$ cat config.mk
export PLATFORM = asap7
export DESIGN_NAME = led_controller
export DESIGN_NICKNAME = d
export VERILOG_FILES = /design/src/rtl/led_controller.sv
export SDC_FILE = /design/constraint.sdc
export NUM_CORES = 1
export LEC_CHECK = 0
export ABC_AREA = 0
export BUFFER_PORTS_ARGS = -buffer_cell BUFx2_ASAP7_75t_R
export CORE_ASPECT_RATIO = 1.25
export CORE_UTILIZATION = 32
export CORNER = BC
export CTS_CLUSTER_SIZE = 14
export DETAILED_ROUTE_END_ITERATION = 8
export PLACE_DENSITY_LB_ADDON = 0.15
export SETUP_SLACK_MARGIN = 5.0
export SKIP_LAST_GASP = 1
export SLEW_MARGIN = 0
export SYNTH_ARGS = -nofsm -noshare
export SYNTH_HDL_FRONTEND = slang
export SYNTH_SLANG_ARGS = --single-unit
$ cat constraint.sdc
# times in ps, capacitances in fF
create_clock -name clk -period 510 [get_ports clk]
set_input_delay 25.5 -clock clk [delete_from_list [all_inputs] [get_ports clk]]
set_output_delay 25.5 -clock clk [all_outputs]
set_load 1 [all_outputs]
$ cat src/rtl/led_controller.sv
// Bus-mapped LED output peripheral: pattern, blink and (optional) PWM dimming of 8 LEDs.
// Define LED_PWM_EN to build the DUTY register and PWM counter; otherwise LEDs are never dimmed.
module led_controller #(
  parameter int PRESCALE_DIV = 50000,
  parameter int PRESCALE_W   = 16
) (
  input  logic        clk,
  input  logic        reset,
  input  logic        we,
  input  logic        cs,
  input  logic [1:0]  reg_sel,
  input  logic [15:0] in,
  output logic [15:0] out,
  output logic [7:0]  led
);

  localparam logic [PRESCALE_W-1:0] PRESC_LAST = PRESCALE_W'(PRESCALE_DIV - 1);

  // True when the blink counter has reached the end of a half-period; a period of 0 acts as 1.
  function automatic logic blink_wrap(input logic [15:0] cnt, input logic [15:0] per);
    logic [15:0] last;
    last = (per == 16'd0) ? 16'd0 : per - 16'd1;
    return cnt == last;
  endfunction

  logic [7:0]            led_data_q, led_data_d;
  logic [1:0]            ctrl_q, ctrl_d;
  logic [15:0]           blink_per_q, blink_per_d;
  logic [PRESCALE_W-1:0] presc_q, presc_d;
  logic [15:0]           blink_cnt_q, blink_cnt_d;
  logic                  phase_q, phase_d;
  logic [7:0]            led_q, led_d;
  logic                  wr_en;
  logic                  tick;
  logic                  pwm_on;

`ifdef LED_PWM_EN
  logic [7:0] duty_q, duty_d;
  logic [7:0] pwm_cnt_q, pwm_cnt_d;

  assign pwm_on = (duty_q == 8'hFF) | (pwm_cnt_q < duty_q);
`else
  assign pwm_on = 1'b1;
`endif

  assign wr_en = cs & we;
  assign tick  = (presc_q == PRESC_LAST);
  assign led   = led_q;

  always_comb begin
    led_data_d  = led_data_q;
    ctrl_d      = ctrl_q;
    blink_per_d = blink_per_q;
    if (wr_en) begin
      case (reg_sel)
        2'd0:    led_data_d  = in[7:0];
        2'd1:    ctrl_d      = in[1:0];
        2'd2:    blink_per_d = in;
        default: ;
      endcase
    end
  end

`ifdef LED_PWM_EN
  always_comb begin
    duty_d    = duty_q;
    pwm_cnt_d = pwm_cnt_q + 8'd1;
    if (wr_en && reg_sel == 2'd3) duty_d = in[7:0];
  end
`endif

  always_comb begin
    presc_d = tick ? '0 : presc_q + 1'b1;
  end

  // A CTRL or BLINK_PER write takes priority over any tick in the same cycle.
  always_comb begin
    blink_cnt_d = blink_cnt_q;
    phase_d     = phase_q;
    if (wr_en && reg_sel == 2'd1) begin
      if (!in[0] || !ctrl_q[0]) begin
        blink_cnt_d = '0;
        phase_d     = 1'b1;
      end
    end else if (wr_en && reg_sel == 2'd2) begin
      blink_cnt_d = '0;
    end else if (!ctrl_q[0]) begin
      blink_cnt_d = '0;
      phase_d     = 1'b1;
    end else if (tick) begin
      if (blink_wrap(blink_cnt_q, blink_per_q)) begin
        blink_cnt_d = '0;
        phase_d     = ~phase_q;
      end else begin
        blink_cnt_d = blink_cnt_q + 16'd1;
      end
    end
  end

  always_comb begin
    led_d = ({8{phase_q & pwm_on}} & led_data_q) ^ {8{ctrl_q[1]}};
  end

  always_comb begin
    out = 16'h0000;
    if (cs) begin
      case (reg_sel)
        2'd0:    out = {8'h00, led_data_q};
        2'd1:    out = {14'h0000, ctrl_q};
        2'd2:    out = blink_per_q;
`ifdef LED_PWM_EN
        default: out = {8'h00, duty_q};
`else
        default: out = 16'h0000;
`endif
      endcase
    end
  end

  always_ff @(posedge clk) begin
    if (reset) begin
      led_data_q  <= 8'h00;
      ctrl_q      <= 2'b00;
      blink_per_q <= 16'd500;
      presc_q     <= '0;
      blink_cnt_q <= '0;
      phase_q     <= 1'b1;
      led_q       <= 8'h00;
    end else begin
      led_data_q  <= led_data_d;
      ctrl_q      <= ctrl_d;
      blink_per_q <= blink_per_d;
      presc_q     <= presc_d;
      blink_cnt_q <= blink_cnt_d;
      phase_q     <= phase_d;
      led_q       <= led_d;
    end
  end

`ifdef LED_PWM_EN
  always_ff @(posedge clk) begin
    if (reset) begin
      duty_q    <= 8'hFF;
      pwm_cnt_q <= 8'h00;
    end else begin
      duty_q    <= duty_d;
      pwm_cnt_q <= pwm_cnt_d;
    end
  end
`endif

endmodule

$ cat asap7_excerpts/config.mk
# Some lines of asap7/config.mk
# A value set with ?= is a default, which the design's own settings replace.
export DONT_USE_CELLS          = *x1p*_ASAP7* *xp*_ASAP7*
export DONT_USE_CELLS          += SDF* ICG*
export MIN_ROUTING_LAYER       ?= M2
export MIN_CLK_ROUTING_LAYER   ?= M4
export MAX_ROUTING_LAYER       ?= M7
$ cat asap7_excerpts/tech.lef
# Some lines of asap7/lef/asap7_tech_1x_201209.lef
LAYER M1
  TYPE ROUTING ;
  DIRECTION VERTICAL ;
  PITCH 0.036 ;
  WIDTH 0.018 ;
END M1
LAYER M2
  TYPE ROUTING ;
  DIRECTION HORIZONTAL ;
  WIDTH 0.018 ;
  PITCH 0.045 0.036 ;
END M2
LAYER M3
  TYPE ROUTING ;
  DIRECTION VERTICAL ;
  PITCH 0.036 ;
  WIDTH 0.018 ;
END M3
LAYER M4
  TYPE ROUTING ;
  DIRECTION HORIZONTAL ;
  PITCH 0.048 ;
  WIDTH 0.024 ;
END M4
LAYER M5
  TYPE ROUTING ;
  DIRECTION VERTICAL ;
  PITCH 0.048 ;
  WIDTH 0.024 ;
END M5
LAYER M6
  TYPE ROUTING ;
  DIRECTION HORIZONTAL ;
  PITCH 0.064 ;
  WIDTH 0.032 ;
END M6
LAYER M7
  TYPE ROUTING ;
  DIRECTION VERTICAL ;
  PITCH 0.064 ;
  WIDTH 0.032 ;
  TYPE ROUTING ;
  DIRECTION VERTICAL ;
END M7
# Some lines of asap7/lef/asap7sc7p5t_28_R_1x_220121a.lef
SITE asap7sc7p5t
  CLASS CORE ;
  SIZE 0.054 BY 0.270 ;
END asap7sc7p5t
$ cat asap7_excerpts/setRC.tcl
# Some lines of asap7/setRC.tcl
# kohm/um and fF/um, for estimates until the routed wires are extracted.
set_layer_rc -layer M2 -resistance 4.62311E-02 -capacitance 1.84542E-01
set_layer_rc -layer M3 -resistance 3.63251E-02 -capacitance 1.53955E-01
set_layer_rc -layer M4 -resistance 2.03083E-02 -capacitance 1.89434E-01
set_layer_rc -layer M5 -resistance 1.93005E-02 -capacitance 1.71593E-01
set_layer_rc -layer M6 -resistance 1.18619E-02 -capacitance 1.76146E-01
set_layer_rc -layer M7 -resistance 1.25311E-02 -capacitance 1.47030E-01
set_wire_rc -signal -resistance 3.23151E-02 -capacitance 1.73323E-01
set_wire_rc -clock -resistance 5.13971E-02 -capacitance 1.44549E-01
$ cat asap7_excerpts/cells.lib
/* Parts of the Liberty data used for synthesis and timing (excerpt, values as in the source).
   Cells: for some kinds of gate, the type with the most instances after synthesis (run 1). Some
   cells of the worst setup path after synthesis (run 1) are included. Some of that path's arcs have
   their delay table, with only the index points near the path's slews and loads. Where several
   tables fit an arc's edges, the slowest sets its delay; tables that set no delay on this path are
   left out. The other tables are samples, cut to their first index points. All files have the units
   and conditions of the first. Everything else is left out. */
/* asap7/lib/NLDM/asap7sc7p5t_AO_RVT_FF_nldm_211120.lib.gz */
library (asap7sc7p5t_AO_RVT_FF_nldm_211120) {
  delay_model : table_lookup;
  capacitive_load_unit (1,ff);
  leakage_power_unit : "1pW";
  time_unit : "1ps";
  voltage_unit : "1V";
  input_threshold_pct_fall : 50;
  input_threshold_pct_rise : 50;
  nom_temperature : 0;
  nom_voltage : 0.77;
  output_threshold_pct_fall : 50;
  output_threshold_pct_rise : 50;
  slew_lower_threshold_pct_fall : 10;
  slew_lower_threshold_pct_rise : 10;
  slew_upper_threshold_pct_fall : 90;
  slew_upper_threshold_pct_rise : 90;
  operating_conditions (PVT_0P77V_0C) {
    process : 1;
    temperature : 0;
    voltage : 0.77;
  }
  lu_table_template (delay_template_7x7_x1) {
    variable_1 : input_net_transition;
    variable_2 : total_output_net_capacitance;
  }
  cell (AO21x2_ASAP7_75t_R) {
    area : 0.10206;
    pin (Y) {
      direction : output;
      function : "(A1 * A2) + (B)";
      timing () {
        related_pin : "A2";
        timing_sense : positive_unate;
        timing_type : combinational;
        cell_fall (delay_template_7x7_x1) {
          index_1 ("20, 40, 80");
          index_2 ("2.88, 5.76");
          values ( \
            "23.5467, 27.6445", \
            "28.4088, 32.6052", \
            "35.1963, 39.4532" \
          );
        }
      }
    }
    pin (A1) {
      direction : input;
      capacitance : 0.619635;
    }
    pin (A2) {
      direction : input;
      capacitance : 0.635558;
    }
    pin (B) {
      direction : input;
      capacitance : 0.635811;
    }
  }
}
/* asap7/lib/NLDM/asap7sc7p5t_INVBUF_RVT_FF_nldm_220122.lib.gz */
library (asap7sc7p5t_INVBUF_RVT_FF_nldm_211120) {
  lu_table_template (delay_template_7x7_x1) {
    variable_1 : input_net_transition;
    variable_2 : total_output_net_capacitance;
  }
  cell (BUFx3_ASAP7_75t_R) {
    area : 0.08748;
    pin (Y) {
      direction : output;
      function : "A";
      timing () {
        related_pin : "A";
        timing_sense : positive_unate;
        timing_type : combinational;
        cell_rise (delay_template_7x7_x1) {
          index_1 ("10, 20");
          index_2 ("5.76, 11.52");
          values ( \
            "17.6644, 22.9715", \
            "20.3944, 25.6585" \
          );
        }
      }
    }
    pin (A) {
      direction : input;
      capacitance : 0.693513;
    }
  }
  cell (BUFx4f_ASAP7_75t_R) {
    area : 0.11664;
    pin (Y) {
      direction : output;
      function : "A";
      timing () {
        related_pin : "A";
        timing_sense : positive_unate;
        timing_type : combinational;
        cell_rise (delay_template_7x7_x1) {
          index_1 ("10, 20, 40");
          index_2 ("5.76, 11.52");
          values ( \
            "16.171, 20.2855", \
            "18.815, 22.9114", \
            "22.4149, 26.6022" \
          );
        }
      }
    }
    pin (A) {
      direction : input;
      capacitance : 1.08995;
    }
  }
  cell (INVx1_ASAP7_75t_R) {
    area : 0.04374;
    leakage_power () {
      value : 32.6162;
    }
    pin (Y) {
      direction : output;
      function : "!A";
    }
    pin (A) {
      direction : input;
      capacitance : 0.683716;
    }
  }
}
/* asap7/lib/NLDM/asap7sc7p5t_SIMPLE_RVT_FF_nldm_211120.lib.gz */
library (asap7sc7p5t_SIMPLE_RVT_FF_nldm_250407) {
  lu_table_template (delay_template_7x7) {
    variable_1 : input_net_transition;
    variable_2 : total_output_net_capacitance;
  }
  cell (AND2x2_ASAP7_75t_R) {
    area : 0.08748;
    pin (Y) {
      direction : output;
      function : "(A * B)";
      timing () {
        related_pin : "A";
        timing_sense : positive_unate;
        timing_type : combinational;
        cell_rise (delay_template_7x7) {
          index_1 ("10, 20, 40");
          index_2 ("1.44, 2.88, 5.76");
          values ( \
            "15.6383, 18.1461, 22.4705", \
            "17.3846, 19.9057, 24.2429", \
            "19.8962, 22.4671, 26.8813" \
          );
        }
      }
    }
    pin (A) {
      direction : input;
      capacitance : 0.565527;
    }
    pin (B) {
      direction : input;
      capacitance : 0.577011;
    }
  }
  cell (AND3x1_ASAP7_75t_R) {
    area : 0.08748;
    cell_leakage_power : 64.4823;
    leakage_power () {
      value : 64.4823;
    }
    pin (Y) {
      direction : output;
      function : "(A * B * C)";
    }
    pin (A) {
      direction : input;
      capacitance : 0.653322;
    }
    pin (B) {
      direction : input;
      capacitance : 0.612447;
    }
    pin (C) {
      direction : input;
      capacitance : 0.645417;
    }
  }
  cell (NAND2x1_ASAP7_75t_R) {
    area : 0.08748;
    cell_leakage_power : 73.0228;
    leakage_power () {
      value : 73.0228;
    }
    pin (Y) {
      direction : output;
      function : "(!A) + (!B)";
    }
    pin (A) {
      direction : input;
      capacitance : 1.07898;
    }
    pin (B) {
      direction : input;
      capacitance : 1.08055;
    }
  }
  cell (OR3x1_ASAP7_75t_R) {
    area : 0.08748;
    cell_leakage_power : 72.8067;
    leakage_power () {
      value : 72.8067;
    }
    pin (Y) {
      direction : output;
      function : "(A) + (B) + (C)";
    }
    pin (A) {
      direction : input;
      capacitance : 0.653695;
    }
    pin (B) {
      direction : input;
      capacitance : 0.613187;
    }
    pin (C) {
      direction : input;
      capacitance : 0.646268;
    }
  }
  cell (OR5x1_ASAP7_75t_R) {
    area : 0.11664;
    pin (Y) {
      direction : output;
      function : "(A) + (B) + (C) + (D) + (E)";
      timing () {
        related_pin : "D";
        timing_sense : positive_unate;
        timing_type : combinational;
        cell_fall (delay_template_7x7) {
          index_1 ("5, 10, 20");
          index_2 ("0.72, 1.44, 2.88, 5.76");
          values ( \
            "31.0154, 34.1902, 39.3472, 47.8413", \
            "31.9488, 35.1254, 40.2692, 48.7728", \
            "33.6021, 36.7786, 41.9195, 50.4247" \
          );
        }
      }
    }
    pin (A) {
      direction : input;
      capacitance : 0.56734;
    }
    pin (B) {
      direction : input;
      capacitance : 0.522478;
    }
    pin (C) {
      direction : input;
      capacitance : 0.520474;
    }
    pin (D) {
      direction : input;
      capacitance : 0.52088;
    }
    pin (E) {
      direction : input;
      capacitance : 0.561649;
    }
  }
  cell (XNOR2x2_ASAP7_75t_R) {
    area : 0.16038;
    pin (Y) {
      direction : output;
      function : "(A * B) + (!A * !B)";
      timing () {
        related_pin : "B";
        timing_sense : negative_unate;
        timing_type : combinational;
        when : "!A";
        cell_fall (delay_template_7x7) {
          index_1 ("5, 10");
          index_2 ("1.44, 2.88");
          values ( \
            "24.56, 27.1547", \
            "25.7601, 28.3497" \
          );
        }
      }
    }
    pin (A) {
      direction : input;
      capacitance : 1.08224;
    }
    pin (B) {
      direction : input;
      capacitance : 1.01434;
    }
  }
}
/* asap7/lib/NLDM/asap7sc7p5t_SEQ_RVT_FF_nldm_220123.lib */
library (asap7sc7p5t_SEQ_RVT_FF_nldm_220123) {
  lu_table_template (delay_template_7x7) {
    variable_1 : input_net_transition;
    variable_2 : total_output_net_capacitance;
  }
  power_lut_template (passive_power_template_7x1) {
    variable_1 : input_transition_time;
  }
  cell (DFFHQNx1_ASAP7_75t_R) {
    area : 0.2916;
    leakage_power () {
      value : 150.698;
    }
    pin (QN) {
      direction : output;
      function : "IQN";
      timing () {
        related_pin : "CLK";
        timing_sense : non_unate;
        timing_type : rising_edge;
        cell_rise (delay_template_7x7) {
          index_1 ("5, 10, 20");
          index_2 ("0.72, 1.44");
          values ( \
            "33.7549, 37.0862", \
            "35.3278, 38.6193", \
            "37.8917, 41.225" \
          );
        }
      }
    }
    pin (CLK) {
      direction : input;
      capacitance : 0.52201;
      internal_power () {
        when : "(!D * !QN)";
        fall_power (passive_power_template_7x1) {
          index_1 ("5, 10");
          values ( \
            "0.729938, 0.724046" \
          );
        }
      }
    }
    pin (D) {
      direction : input;
      capacitance : 0.62135;
    }
    ff (IQN,IQNN) {
      clocked_on : "CLK";
      next_state : "!D";
    }
  }
}
### Cells and area after synthesis (run 1), for the excerpt's cell types

Instances and area
* DFFHQNx1: number 67, total area 19.537 um^2
* NAND2x1: number 47, total area 4.112 um^2
* AND3x1: number 34, total area 2.974 um^2
* INVx1: number 31, total area 1.356 um^2
* OR3x1: number 26, total area 2.274 um^2
* AND2x2: number 19, total area 1.662 um^2
* XNOR2x2: number 12, total area 1.925 um^2
* OR5x1: number 8, total area 0.933 um^2
* BUFx3: number 4, total area 0.350 um^2
* BUFx4f: number 3, total area 0.350 um^2
* AO21x2: number 1, total area 0.102 um^2
* types not in the excerpt (25): number 201, total area 22.366 um^2
* total: number 453, total area 57.941 um^2

### Slew, load and delay along the worst setup path after synthesis (run 1)

OpenSTA, ideal clock, no wires.

* kind: flip-flop to flip-flop
* launch clock arrival: 0.0 ps

Arc by arc
* DFFHQNx1: timing arc CLK to QN, edges rise to rise, input transition 0.0 ps, fanout 1, output load 1.09 fF, cell delay 33.9 ps, output arrival 33.9 ps
* BUFx4f: timing arc A to Y, edges rise to rise, input transition 15.1 ps, fanout 9, output load 7.34 fF, cell delay 18.6 ps, output arrival 52.6 ps
* AND4x2: timing arc C to Y, edges rise to rise, input transition 14.2 ps, fanout 4, output load 2.95 fF, cell delay 30.8 ps, output arrival 83.3 ps
* BUFx3: timing arc A to Y, edges rise to rise, input transition 17.1 ps, fanout 10, output load 9.48 fF, cell delay 23.0 ps, output arrival 106.4 ps
* AND2x2: timing arc A to Y, edges rise to rise, input transition 22.1 ps, fanout 1, output load 1.01 fF, cell delay 16.9 ps, output arrival 123.3 ps
* XNOR2x2: timing arc B to Y, edges rise to fall, input transition 7.6 ps, fanout 2, output load 1.72 fF, cell delay 25.7 ps, output arrival 149.0 ps
* AND3x1: timing arc C to Y, edges fall to fall, input transition 9.3 ps, fanout 1, output load 0.52 fF, cell delay 12.3 ps, output arrival 161.3 ps
* OR5x1: timing arc D to Y, edges fall to fall, input transition 5.9 ps, fanout 1, output load 0.52 fF, cell delay 30.3 ps, output arrival 191.6 ps
* OR5x1: timing arc D to Y, edges fall to fall, input transition 10.2 ps, fanout 3, output load 2.61 fF, cell delay 39.4 ps, output arrival 231.0 ps
* AO21x2: timing arc A2 to Y, edges fall to fall, input transition 21.3 ps, fanout 7, output load 4.94 fF, cell delay 26.8 ps, output arrival 257.7 ps
* BUFx6f: timing arc A to Y, edges fall to fall, input transition 16.6 ps, fanout 10, output load 6.05 fF, cell delay 17.2 ps, output arrival 274.9 ps
* AND3x2: timing arc C to Y, edges fall to fall, input transition 8.8 ps, fanout 1, output load 0.62 fF, cell delay 13.2 ps, output arrival 288.1 ps

* arrival time: 288.1 ps
* required time: 504.3 ps
* setup slack: 216.2 ps

==> results of run 1 <==
-- report_power, final --
group          internal [mW]  switching, mW
sequential             0.203        0.00730
combinational         0.0234         0.0209
clock                  0.113         0.0855
-- metal layers --
layer / wire length, um / share of wire / global-route usage
M7: 0 / 0 / 0
M6: 0 / 0 / 0
M5: 48 / 0.043 / 0.03070
M4: 54 / 0.049 / 0.01539
M3: 556 / 0.50 / 0.1201
M2: 449 / 0.41 / 0.1273
-- cells by family (layout without fill, tap and decap cells) --
| kind of cell | after synthesis | after routing | synth area share |
|---|---|---|---|
| AND/OR/NAND/NOR | 221 | 221 | 0.3649 |
| AO/OA/AOI/OAI | 77 | 77 | 0.1608 |
| flip-flops | 67 | 67 | 0.3372 |
| buffers and inverters | 64 | 110 | 0.07071 |
| XOR/XNOR | 24 | 24 | 0.06643 |
-- flip-flops by register name, indices dropped and copies added, names as in the netlist --
| register | count |
|---|---|
| led | 8 |
| phase_q | 1 |
| blink_per_q | 16 |
| presc_q | 16 |
| blink_cnt_q | 16 |
| led_data_q | 8 |
| ctrl_q | 2 |
-- layout make-up --
cell class | count | area [sq um] | share of cell area
Clock buffer | 12 | 2.027 | 0.03096
Multi-Input combinational cell | 322 | 34.31 | 0.5242
Sequential cell | 67 | 19.54 | 0.2985
Timing Repair Buffer | 63 | 4.607 | 0.07039
Inverter | 31 | 1.356 | 0.02072
Clock inverter | 4 | 0.4082 | 0.006237
Tap cell | 110 | 3.208 | 0.04901
-- layout by cell type, fill, tap and decap left out, types with 2 or more instances in the layout --
| cell | instances |
|---|---|
| OAI22x1 | 8 |
| INVx1 | 31 |
| AND3x1 | 34 |
| BUFx2 | 62 |
| AND3x2 | 10 |
| OA21x2 | 6 |
| INVx6 | 2 |
| AND4x1 | 15 |
| AND4x2 | 2 |
| BUFx4 | 9 |
| NAND2x1 | 47 |
| OAI21x1 | 15 |
| AOI211x1 | 3 |
| BUFx24 | 2 |
| XNOR2x2 | 12 |
| OR2x2 | 19 |
| AO21x1 | 15 |
| AO211x2 | 2 |
| OR5x1 | 8 |
| AOI21x1 | 3 |
| XOR2x2 | 12 |
| OR4x1 | 11 |
| NOR3x1 | 6 |
| NOR2x1 | 14 |
| OR3x1 | 26 |
| AND5x1 | 5 |
| NAND3x1 | 4 |
| DFFHQNx1 | 67 |
| OA211x2 | 20 |
| AND2x2 | 19 |
-- how the worst min path moves through the flow --
| stage | to | slack (ps) |
|---|---|---|
| after floorplan | ctrl_q[0]$_SDFFE_PP0P_ | 32 |
| after global routing | blink_per_q[8]$_SDFFE_PP1P_ | 0.3 |
| after CTS | blink_per_q[0]$_SDFFE_PP0P_ | 0.5 |
| after detailed placement | ctrl_q[0]$_SDFFE_PP0P_ | 47 |
| after global placement | ctrl_q[0]$_SDFFE_PP0P_ | 47 |
| final | blink_per_q[8]$_SDFFE_PP1P_ | 4 |
-- worst min-delay path: stages --
cell    delay, ps
BUFx2          10
OR2x2          15
AO21x1         14
==> metrics.txt, run 1 <==
status completed; most frequent cell after synthesis DFFHQNx1; Critical path origin blink_per_q[1]$_SDFFE_PP0P_; number of I/O port buffers 45; Hold Crit Class input pin to register; Worst Hold Depth 3; FF-to-FF End blink_cnt_q[14]$_SDFFE_PP0P_; Mapped Cells 453; critical path required time 557 ps; Placed Instance Area 61.78 sq um; Startpoint Class register; fin cells 609; synthesis-to-finish area growth 12.96%; H-tree depth 3; CTS resizes 0; Levels on crit path 8; synth top area cells DFFHQNx1, NAND2x1, AND3x1, OA211x2, OR3x1; I/O Pins 46; Yosys cell types 36; Final Cycle Share 0.6532; most instantiated cells after synthesis DFFHQNx1, NAND2x1, AND3x1; cells along the critical path AND4x2 > AND3x4 > NAND2x1 > AO32x1 > OR5x1 > OR5x1 > AO21x2 > AND3x2; fin nets 516; clock sinks 67; Worst-Skew Late Latency 48 ps; worst path arrival time 380 ps; Synth Area per Inst 0.1279 sq um; slowest cell on the critical path DFFHQNx1; Max Cap Viol 0; Core Area 178.0 sq um; DR vias 4020; worst-path fanout max 16; Cell Area, Synth 57.94 sq um; CP endpoint blink_cnt_q[14]$_SDFFE_PP0P_; crit path buf inv count 0; post-CTS setup buffers 0; sequential fraction of the synthesis area 0.3372; Worst slew margin 0.2337; power per cell area 6931 mW/mm^2; Slew @ Worst Pin 245.2 ps; gr ovfl total 0; flop and latch count out of synthesis 67; crit path capture type register; Core Rows 55; share of cells above drive strength 1 0.3687; Lkg Pwr 40.82 nW; Setup Viol. Count Final 0; routed len/inst 1.819 um; crit path time final 333.1 ps; setup slack after layout 176.9 ps; die area 239.2 sq um; Pwr Total 0.4536 mW; crit path kind register to register; Longest Clk Path Bufs 2; FILL cells 869; CTS tree built; WHS 4.062 ps; r2r setup slk 177 ps; TritonRoute pass-1 iters 4; largest net degree at the start of global routing 51; min-delay src in[8]; DP HPWL 823.7 um; chip height 17.04 um; worst vdd ir 0.001772 V; critical path's largest stage delay 62 ps; initial core utilization 0.3255; first-pass GRT wire length 1822 um; most frequent CP cell OR5x1; Post-synth ARST share 0; initial DRC count 112; final max-slew violation count 0; GPL Wtd Cong 0.5523; reg2reg start blink_per_q[1]$_SDFFE_PP0P_; CTS root buf BUFx4; Place WS 173.8 ps; worst reg-to-reg path cell count 8; Placed Cells 576; Finished Cell Area 65.45 sq um; Routed Antenna Nets 0; Synth area leader DFFHQNx1; crit-path leading delay family simple AND/OR/NAND/NOR gates; CTS Hold Bufs 16; DR DRC count 0; clk_skew 3.306 ps; Achievable Freq 3002 MHz; Avg Vias per Cell 6.601; Synth warnings 1; Routed WL 1108 um; final core occ 0.3676; Tot GR Track Use 0.06002; Die Wd 14.04 um; area fraction of the dominant cell type after synthesis 0.3372; Synthesized Nets 475; Setup TNS Final 0 ps; RSZ-0062 raised after global routing no; Main synth FF type DFFHQNx1; Clock Pin Slew Worst Setup and Hold Paths 19 ps; vias in the first global route 3905; CTS Buf Count 9; Hold Violations, Final 0; Antenna diodes 0
Note: power is estimated with default switching activity, not from simulation.
==> inputs of run 2 (changes only) <==
--- a/config.mk
+++ b/config.mk
@@ -5,7 +5,7 @@
 export SDC_FILE = /design/constraint.sdc
 export NUM_CORES = 1
 export LEC_CHECK = 0
-export ABC_AREA = 0
+export ABC_AREA = 1
 export BUFFER_PORTS_ARGS = -buffer_cell BUFx2_ASAP7_75t_R
 export CORE_ASPECT_RATIO = 1.25
 export CORE_UTILIZATION = 32
==> constraint.sdc (replaced) <==
# times in ps, capacitances in fF
create_clock -name clk -period 310 [get_ports clk]
set_input_delay 15.5 -clock clk [delete_from_list [all_inputs] [get_ports clk]]
set_output_delay 15.5 -clock clk [all_outputs]
set_load 1 [all_outputs]
==> metrics.txt, run 2 <==
status completed; TritonRoute pass-1 iters 4 (unchanged); clk_skew 3.561 ps (+0.2556 ps); routed len/inst 1.784 um (-1.9%); sequential fraction of the synthesis area 0.3202 (-0.01700); Avg Vias per Cell 6.048 (-8.4%); fin nets 632 (+22%); Core Rows 56 (+1.8%); commonest non-fill, non-tap cell in the layout BUFx2; Synthesized Nets 528 (+11%); Slew @ Worst Pin 105.8 ps (-139.4 ps); FILL cells 986 (+13%); Synth warnings 1 (unchanged); Yosys cell types 31 (-14%); Cell Area, Synth 61.02 sq um (+5.3%); I/O Pins 46 (unchanged); register area 19.54 sq um (unchanged); vias in the first global route 4267 (+9.3%); cells along the critical path NAND2x1 > NOR2x2 > NAND2x2 > NOR2x2 > NAND2x2 > OAI21x1 > XOR2x2 > NOR2x1 > NAND2x1 > NOR2x1 > NAND2x1 > AND2x2 > OAI21x1 > BUFx10 > NOR2x1; CTS tree built; worst path arrival time 331 ps (-49 ps); DR vias 4397 (+9.4%); crit path time final 291.2 ps (-41.97 ps); Longest Clk Path Bufs 2 (unchanged); crit path kind register to register; Finished Cell Area 73.50 sq um (+12%); Synth Area per Inst 0.1206 sq um (-5.7%); Clock Pin Slew Worst Setup and Hold Paths 19 ps (about the same); RSZ-0062 raised after global routing no; min-delay src in[0]; die area 250.2 sq um (+4.6%); Worst-Skew Late Latency 48 ps (about the same); Hold Violations, Final 0 (unchanged); Largest regs blink_cnt_q (16), blink_per_q (16), presc_q (16); crit path buf inv count 1 (+1); Pwr Total 0.6834 mW (+51%); Placed Instance Area 67.91 sq um (+9.9%); Startpoint Class register; Antenna diodes 0 (unchanged); H-tree depth 3 (unchanged); clock sinks 67 (unchanged); Achievable Freq 3434 MHz (+14%); area fraction of the dominant cell type after synthesis 0.3202 (-0.01700); initial DRC count 49 (-56%); Setup Viol. Count Final 0 (unchanged); Final Cycle Share 0.9392 (+0.2860); reg2reg start blink_per_q[6]$_SDFFE_PP1P_; post-route M2 wirelength 536 um (+19%); number of I/O port buffers 45 (unchanged); max layer used M5; flop and latch count out of synthesis 67 (unchanged); synthesis-to-finish area growth 20.45%; most frequent cell after synthesis INVx1; Die Wd 14.35 um (+2.2%); critical path's largest stage delay 46 ps (-17 ps); power per cell area 9298 mW/mm^2 (+34%); Main synth FF type DFFHQNx1; area taken by multi-input logic gates 36.77 sq um (+7.2%); Tot GR Track Use 0.06542 (+0.005397); Worst slew margin 0.6694 (+0.4357); gr ovfl total 0 (unchanged); initial core utilization 0.3278 (+0.002301); Core Area 186.2 sq um (+4.6%); M3 WL 663 um (+19%); first-pass GRT wire length 2091 um (+15%); worst-path fanout max 8 (-8); critical path required time 350 ps (-207 ps); CTS root buf BUFx4; worst vdd ir 0.002233 V (+26%); DP HPWL 999.4 um (+21%); Lkg Pwr 48.38 nW (+19%); Routed WL 1297 um (+17%); Synth area leader DFFHQNx1; synth top area cells DFFHQNx1, NAND2x1, NOR2x1, OA21x2, XOR2x2; Hold Crit Class input pin to register; share of cells above drive strength 1 0.3821 (+0.01338); slowest cell on the critical path DFFHQNx1; Mapped Cells 506 (+12%); crit path capture type register; largest net degree at the start of global routing 22 (-57%); GPL Wtd Cong 0.5271 (-4.6%); chip height 17.44 um (+2.3%); most frequent cells in the layout BUFx2, INVx1, DFFHQNx1; most instantiated cells after synthesis INVx1, DFFHQNx1, NAND2x1; final max-slew violation count 0 (unchanged); crit-path leading delay family simple AND/OR/NAND/NOR gates; CTS Buf Count 9 (unchanged); Critical path origin blink_per_q[6]$_SDFFE_PP1P_; WHS 2.412 ps (-1.650 ps); WL M4 56 um (+3.7%); Max Cap Viol 0 (unchanged); DR DRC count 0 (unchanged); Post-synth ARST share 0 (unchanged); Routed Antenna Nets 0 (unchanged)
## run 2: cell types whose count changed after synthesis, sizes merged, moves of 16 or more
cell / delta
AND4: -16
BUF: -17
NAND2: +23
NOR2: +52
OR3: -26
OA21: +39
OR2: -17
INV: +45
## run 2: metrics by stage
step                setup slack (ps)  TNS [ps]  instances    util
CTS                            6.299         0        718  0.3901
finish                         18.84         0        727  0.3948
floorplan                     -5.045    -50.45        506       -
detailed placement             1.249         0        666  0.3648
global route                   7.317         0        727  0.3948
global placement               5.238         0        666  0.3648
## run 2: what timing repair did
item / 4_1_cts / 5_1_grt
hold buffers: 33 / 0
hold endpoints to repair: 27 / 0
pin swaps: 1 / 5
setup buffers: 3 / 8
resized for setup: 1 / 4
endpoints found under the setup margin: 13 / 16
cloned: 0 / 1
## run 2: final cells by class
type	count	share of cell area
Tap cell	112	0.04444
Clock inverter	6	0.01051
Multi-Input combinational cell	347	0.5003
Timing Repair Buffer	109	0.1178
Clock buffer	10	0.01567
Inverter	76	0.04543
Sequential cell	67	0.2658
## run 2: cell families (layout without fill, tap and decap cells)
| family | after synthesis | after routing | synth area share |
|---|---|---|---|
| compound gates | 116 | 116 | 0.2033 |
| simple gates | 205 | 205 | 0.3309 |
| flops | 67 | 67 | 0.3202 |
| buf+inv | 92 | 201 | 0.07718 |
| xor+xnor | 26 | 26 | 0.06834 |
## run 2: final timing paths
path	to	slack, ps	cells after the start
setup / recovery	blink_cnt_q[4]$_SDFFE_PP0P_	19	15
hold / removal	led_data_q[0]$_SDFFE_PP0P_	2	3
hold reg to reg	presc_q[0]$_SDFF_PP0_	45	1
setup reg to reg	blink_cnt_q[4]$_SDFFE_PP0P_	19	15
## run 2: tightest hold or removal path, stage by stage
cell     delay, ps
BUFx2           10
BUFx2           15
OA211x2         22
## run 2: power by group
group | switching [mW] | internal [mW] | leakage, nW
Sequential | 0.00650 | 0.334 | 10.8
Combinational | 0.0482 | 0.0481 | 36.3
Clock | 0.141 | 0.105 | 1.35
Total | 0.196 | 0.487 | 48.4
## run 2: metal layers
layer  track usage  up-vias
M7               0        -
M6               0        0
M5         0.02284        0
M4         0.01489       48
M3          0.1355      148
M2          0.1443     2359
M1               -     1842
==> inputs of run 3 (changes only) <==
--- a/config.mk
+++ b/config.mk
@@ -8,8 +8,9 @@
 export ABC_AREA = 1
 export BUFFER_PORTS_ARGS = -buffer_cell BUFx2_ASAP7_75t_R
 export CORE_ASPECT_RATIO = 1.25
-export CORE_UTILIZATION = 32
+export CORE_UTILIZATION = 55
 export CORNER = BC
+export CTS_CLUSTER_DIAMETER = 25
 export CTS_CLUSTER_SIZE = 14
 export DETAILED_ROUTE_END_ITERATION = 8
 export PLACE_DENSITY_LB_ADDON = 0.15
==> metrics.txt, run 3 (same netlist as run 2, synthesis figures left out) <==
first-pass GRT wire length 1880 um (-10%); Gate power share 0.125 (-0.016); final core occ 0.6743 (+0.2795); P_sw 0.1929 mW (-1.6%); Core Area 108.5 sq um (-42%); synthesis-to-finish area growth 19.86%; fin nets 628 (-0.63%); power per cell area 10410 mW/mm^2 (+12%); Hold Crit Class input pin to register; Core Rows 43 (-23%); DP HPWL 873.7 um (-13%); final max-slew violation count 0 (unchanged); cells along the critical path NAND2x2 > NOR2x2 > NAND2x2 > BUFx6f > INVx1 > AOI21x1 > OAI21x1 > XOR2x2 > NOR2x1 > NAND2x1 > NOR2x1 > NAND2x1 > AND2x2 > OAI21x1 > BUFx10 > NOR2x1; switching fraction of total power 0.2532 (-0.03348); RSZ-0062 raised after global routing no; sequential group share of total power 0.448 (-0.050); number of I/O port buffers 45 (unchanged); Placed Cells 638 (-4.2%); Max Cap Viol 0 (unchanged); Slew @ Worst Pin 107.5 ps (+1.673 ps); Worst slew margin 0.6642 (-0.005228); share of cells above drive strength 1 0.3863 (+0.004138); critical path required time 349 ps (about the same); status completed; chip height 13.78 um (-21%); slowest cell on the critical path DFFHQNx1; I/O Pins 46 (unchanged); Routed WL 1152 um (-11%); CTS root buf BUFx4; worst vdd ir 0.005036 V (+130%); Worst-Skew Late Latency 47 ps (about the same); most frequent cells in the layout BUFx2, INVx1, DFFHQNx1; DR DRC count 0 (unchanged); Hold Violations, Final 0 (unchanged); Die Wd 11.42 um (-20%); Antenna diodes 0 (unchanged); Largest regs blink_cnt_q (16), blink_per_q (16), presc_q (16); Critical path origin blink_per_q[0]$_SDFFE_PP0P_; crit path capture type register; Final Cycle Share 0.9583 (+0.01909); die area 157.3 sq um (-37%); clk_skew 3.038 ps (-0.5227 ps); crit path kind register to register; worst path arrival time 336 ps (+5 ps); Setup TNS Final 0 ps (unchanged); critical path's largest stage delay 46 ps (about the same); crit path time final 297.1 ps (+5.917 ps); Achievable Freq 3366 MHz (-2.0%); initial DRC count 170 (+250%); largest net degree at the start of global routing 31 (+41%); Internal 0.5686 mW (+17%); Avg Vias per Cell 6.288 (+4.0%); Startpoint Class register; post-route M2 wirelength 432 um (-19%); Tot GR Track Use 0.09112 (+0.02570); reg2reg start blink_per_q[0]$_SDFFE_PP0P_; WL M4 77 um (+38%); routed len/inst 1.653 um (-7.4%); gr ovfl total 0 (unchanged); worst-path fanout max 8 (unchanged); clock network fraction of total power 0.427 (+0.066); FILL cells 605 (-39%); Longest Clk Path Bufs 2 (unchanged); max layer used M5; Lkg Pwr 48.91 nW (+1.1%); clock sinks 67 (unchanged); DR vias 4383 (-0.32%); TritonRoute pass-1 iters 4 (unchanged); H-tree depth 3 (unchanged); CTS Buf Count 9 (unchanged); GPL Wtd Cong 0.5395 (+2.4%); fin cells 697 (-4.1%); Setup Viol. Count Final 0 (unchanged); initial core utilization 0.5626 (+0.2348); WHS 2.301 ps (-0.1105 ps); M3 WL 603 um (-9.0%); Routed Antenna Nets 0 (unchanged); Clock Pin Slew Worst Setup and Hold Paths 19 ps (about the same); min-delay src reset; CTS tree built; most frequent CP cell NOR2x1; vias in the first global route 4273 (+0.14%); commonest non-fill, non-tap cell in the layout BUFx2
[run 3: cell types whose count changed in the layout (fill, tap and decap cells not counted), sizes merged]
cell,before,now
BUF,119,117
CKINVDC,1,0
INV,81,80
[run 3: path summary, 6_finish.rpt]
path / end / slack (ps) / depth (start not counted)
max: blink_cnt_q[15]$_SDFFE_PP0P_ / 13 / 16
min: phase_q$_SDFFE_PP1P_ / 2 / 4
max reg2reg: blink_cnt_q[15]$_SDFFE_PP0P_ / 13 / 16
min reg2reg: presc_q[0]$_SDFF_PP0_ / 44 / 1
[run 3: cell type report]
class	count	area [sq um]	area share
Multi-Input combinational cell	347	37.00	0.5060
Inverter	76	3.339	0.04565
Tap cell	86	2.508	0.03429
Clock buffer	12	2.027	0.02771
Sequential cell	67	19.55	0.2673
Clock inverter	4	0.4082	0.005582
Timing Repair Buffer	105	8.296	0.1134
[run 3: repair_timing]
item	CTS	global route
gates resized for setup	1	8
setup endpoints to repair	6	16
pin swaps	1	5
setup buffers	2	6
hold endpoints to repair	26	2
hold buffers	32	2
cloned	0	1
[run 3: stage by stage]
step	power [mW]	worst slack (ps)	cell area, sq um
2_1_floorplan	0.4174	-5.045	61.02
3_3_place_gp	0.4363	6.873	66.98
3_5_place_dp	0.4369	2.795	66.98
4_1_cts	0.7598	5.054	71.94
5_1_grt	0.7771	3.179	73.13
6_report	0.7616	12.92	73.13
[run 3: power by group through the flow]
stage	registers [mW]	logic [mW]	clock network (mW)
2_1_floorplan	0.353	0.0646	0
3_3_place_gp	0.354	0.0828	0
3_5_place_dp	0.354	0.0833	0
4_1_cts	0.341	0.0929	0.326
5_1_grt	0.341	0.0993	0.337
6_report	0.341	0.0953	0.325
[run 3: layer usage]
layer / GRT usage / vias to the layer above
M1: - / 1834
M7: 0 / -
M5: 0.03091 / 0
M3: 0.1972 / 185
M4: 0.02201 / 46
M2: 0.1901 / 2318
M6: 0 / 0
[run 3: critical path, delay by kind of cell (launching register included)]
kind	cells	cell delay, ps
simple gates	9	127
buf+inv	3	51
flops	1	45
compound gates	3	30
xor+xnor	1	26
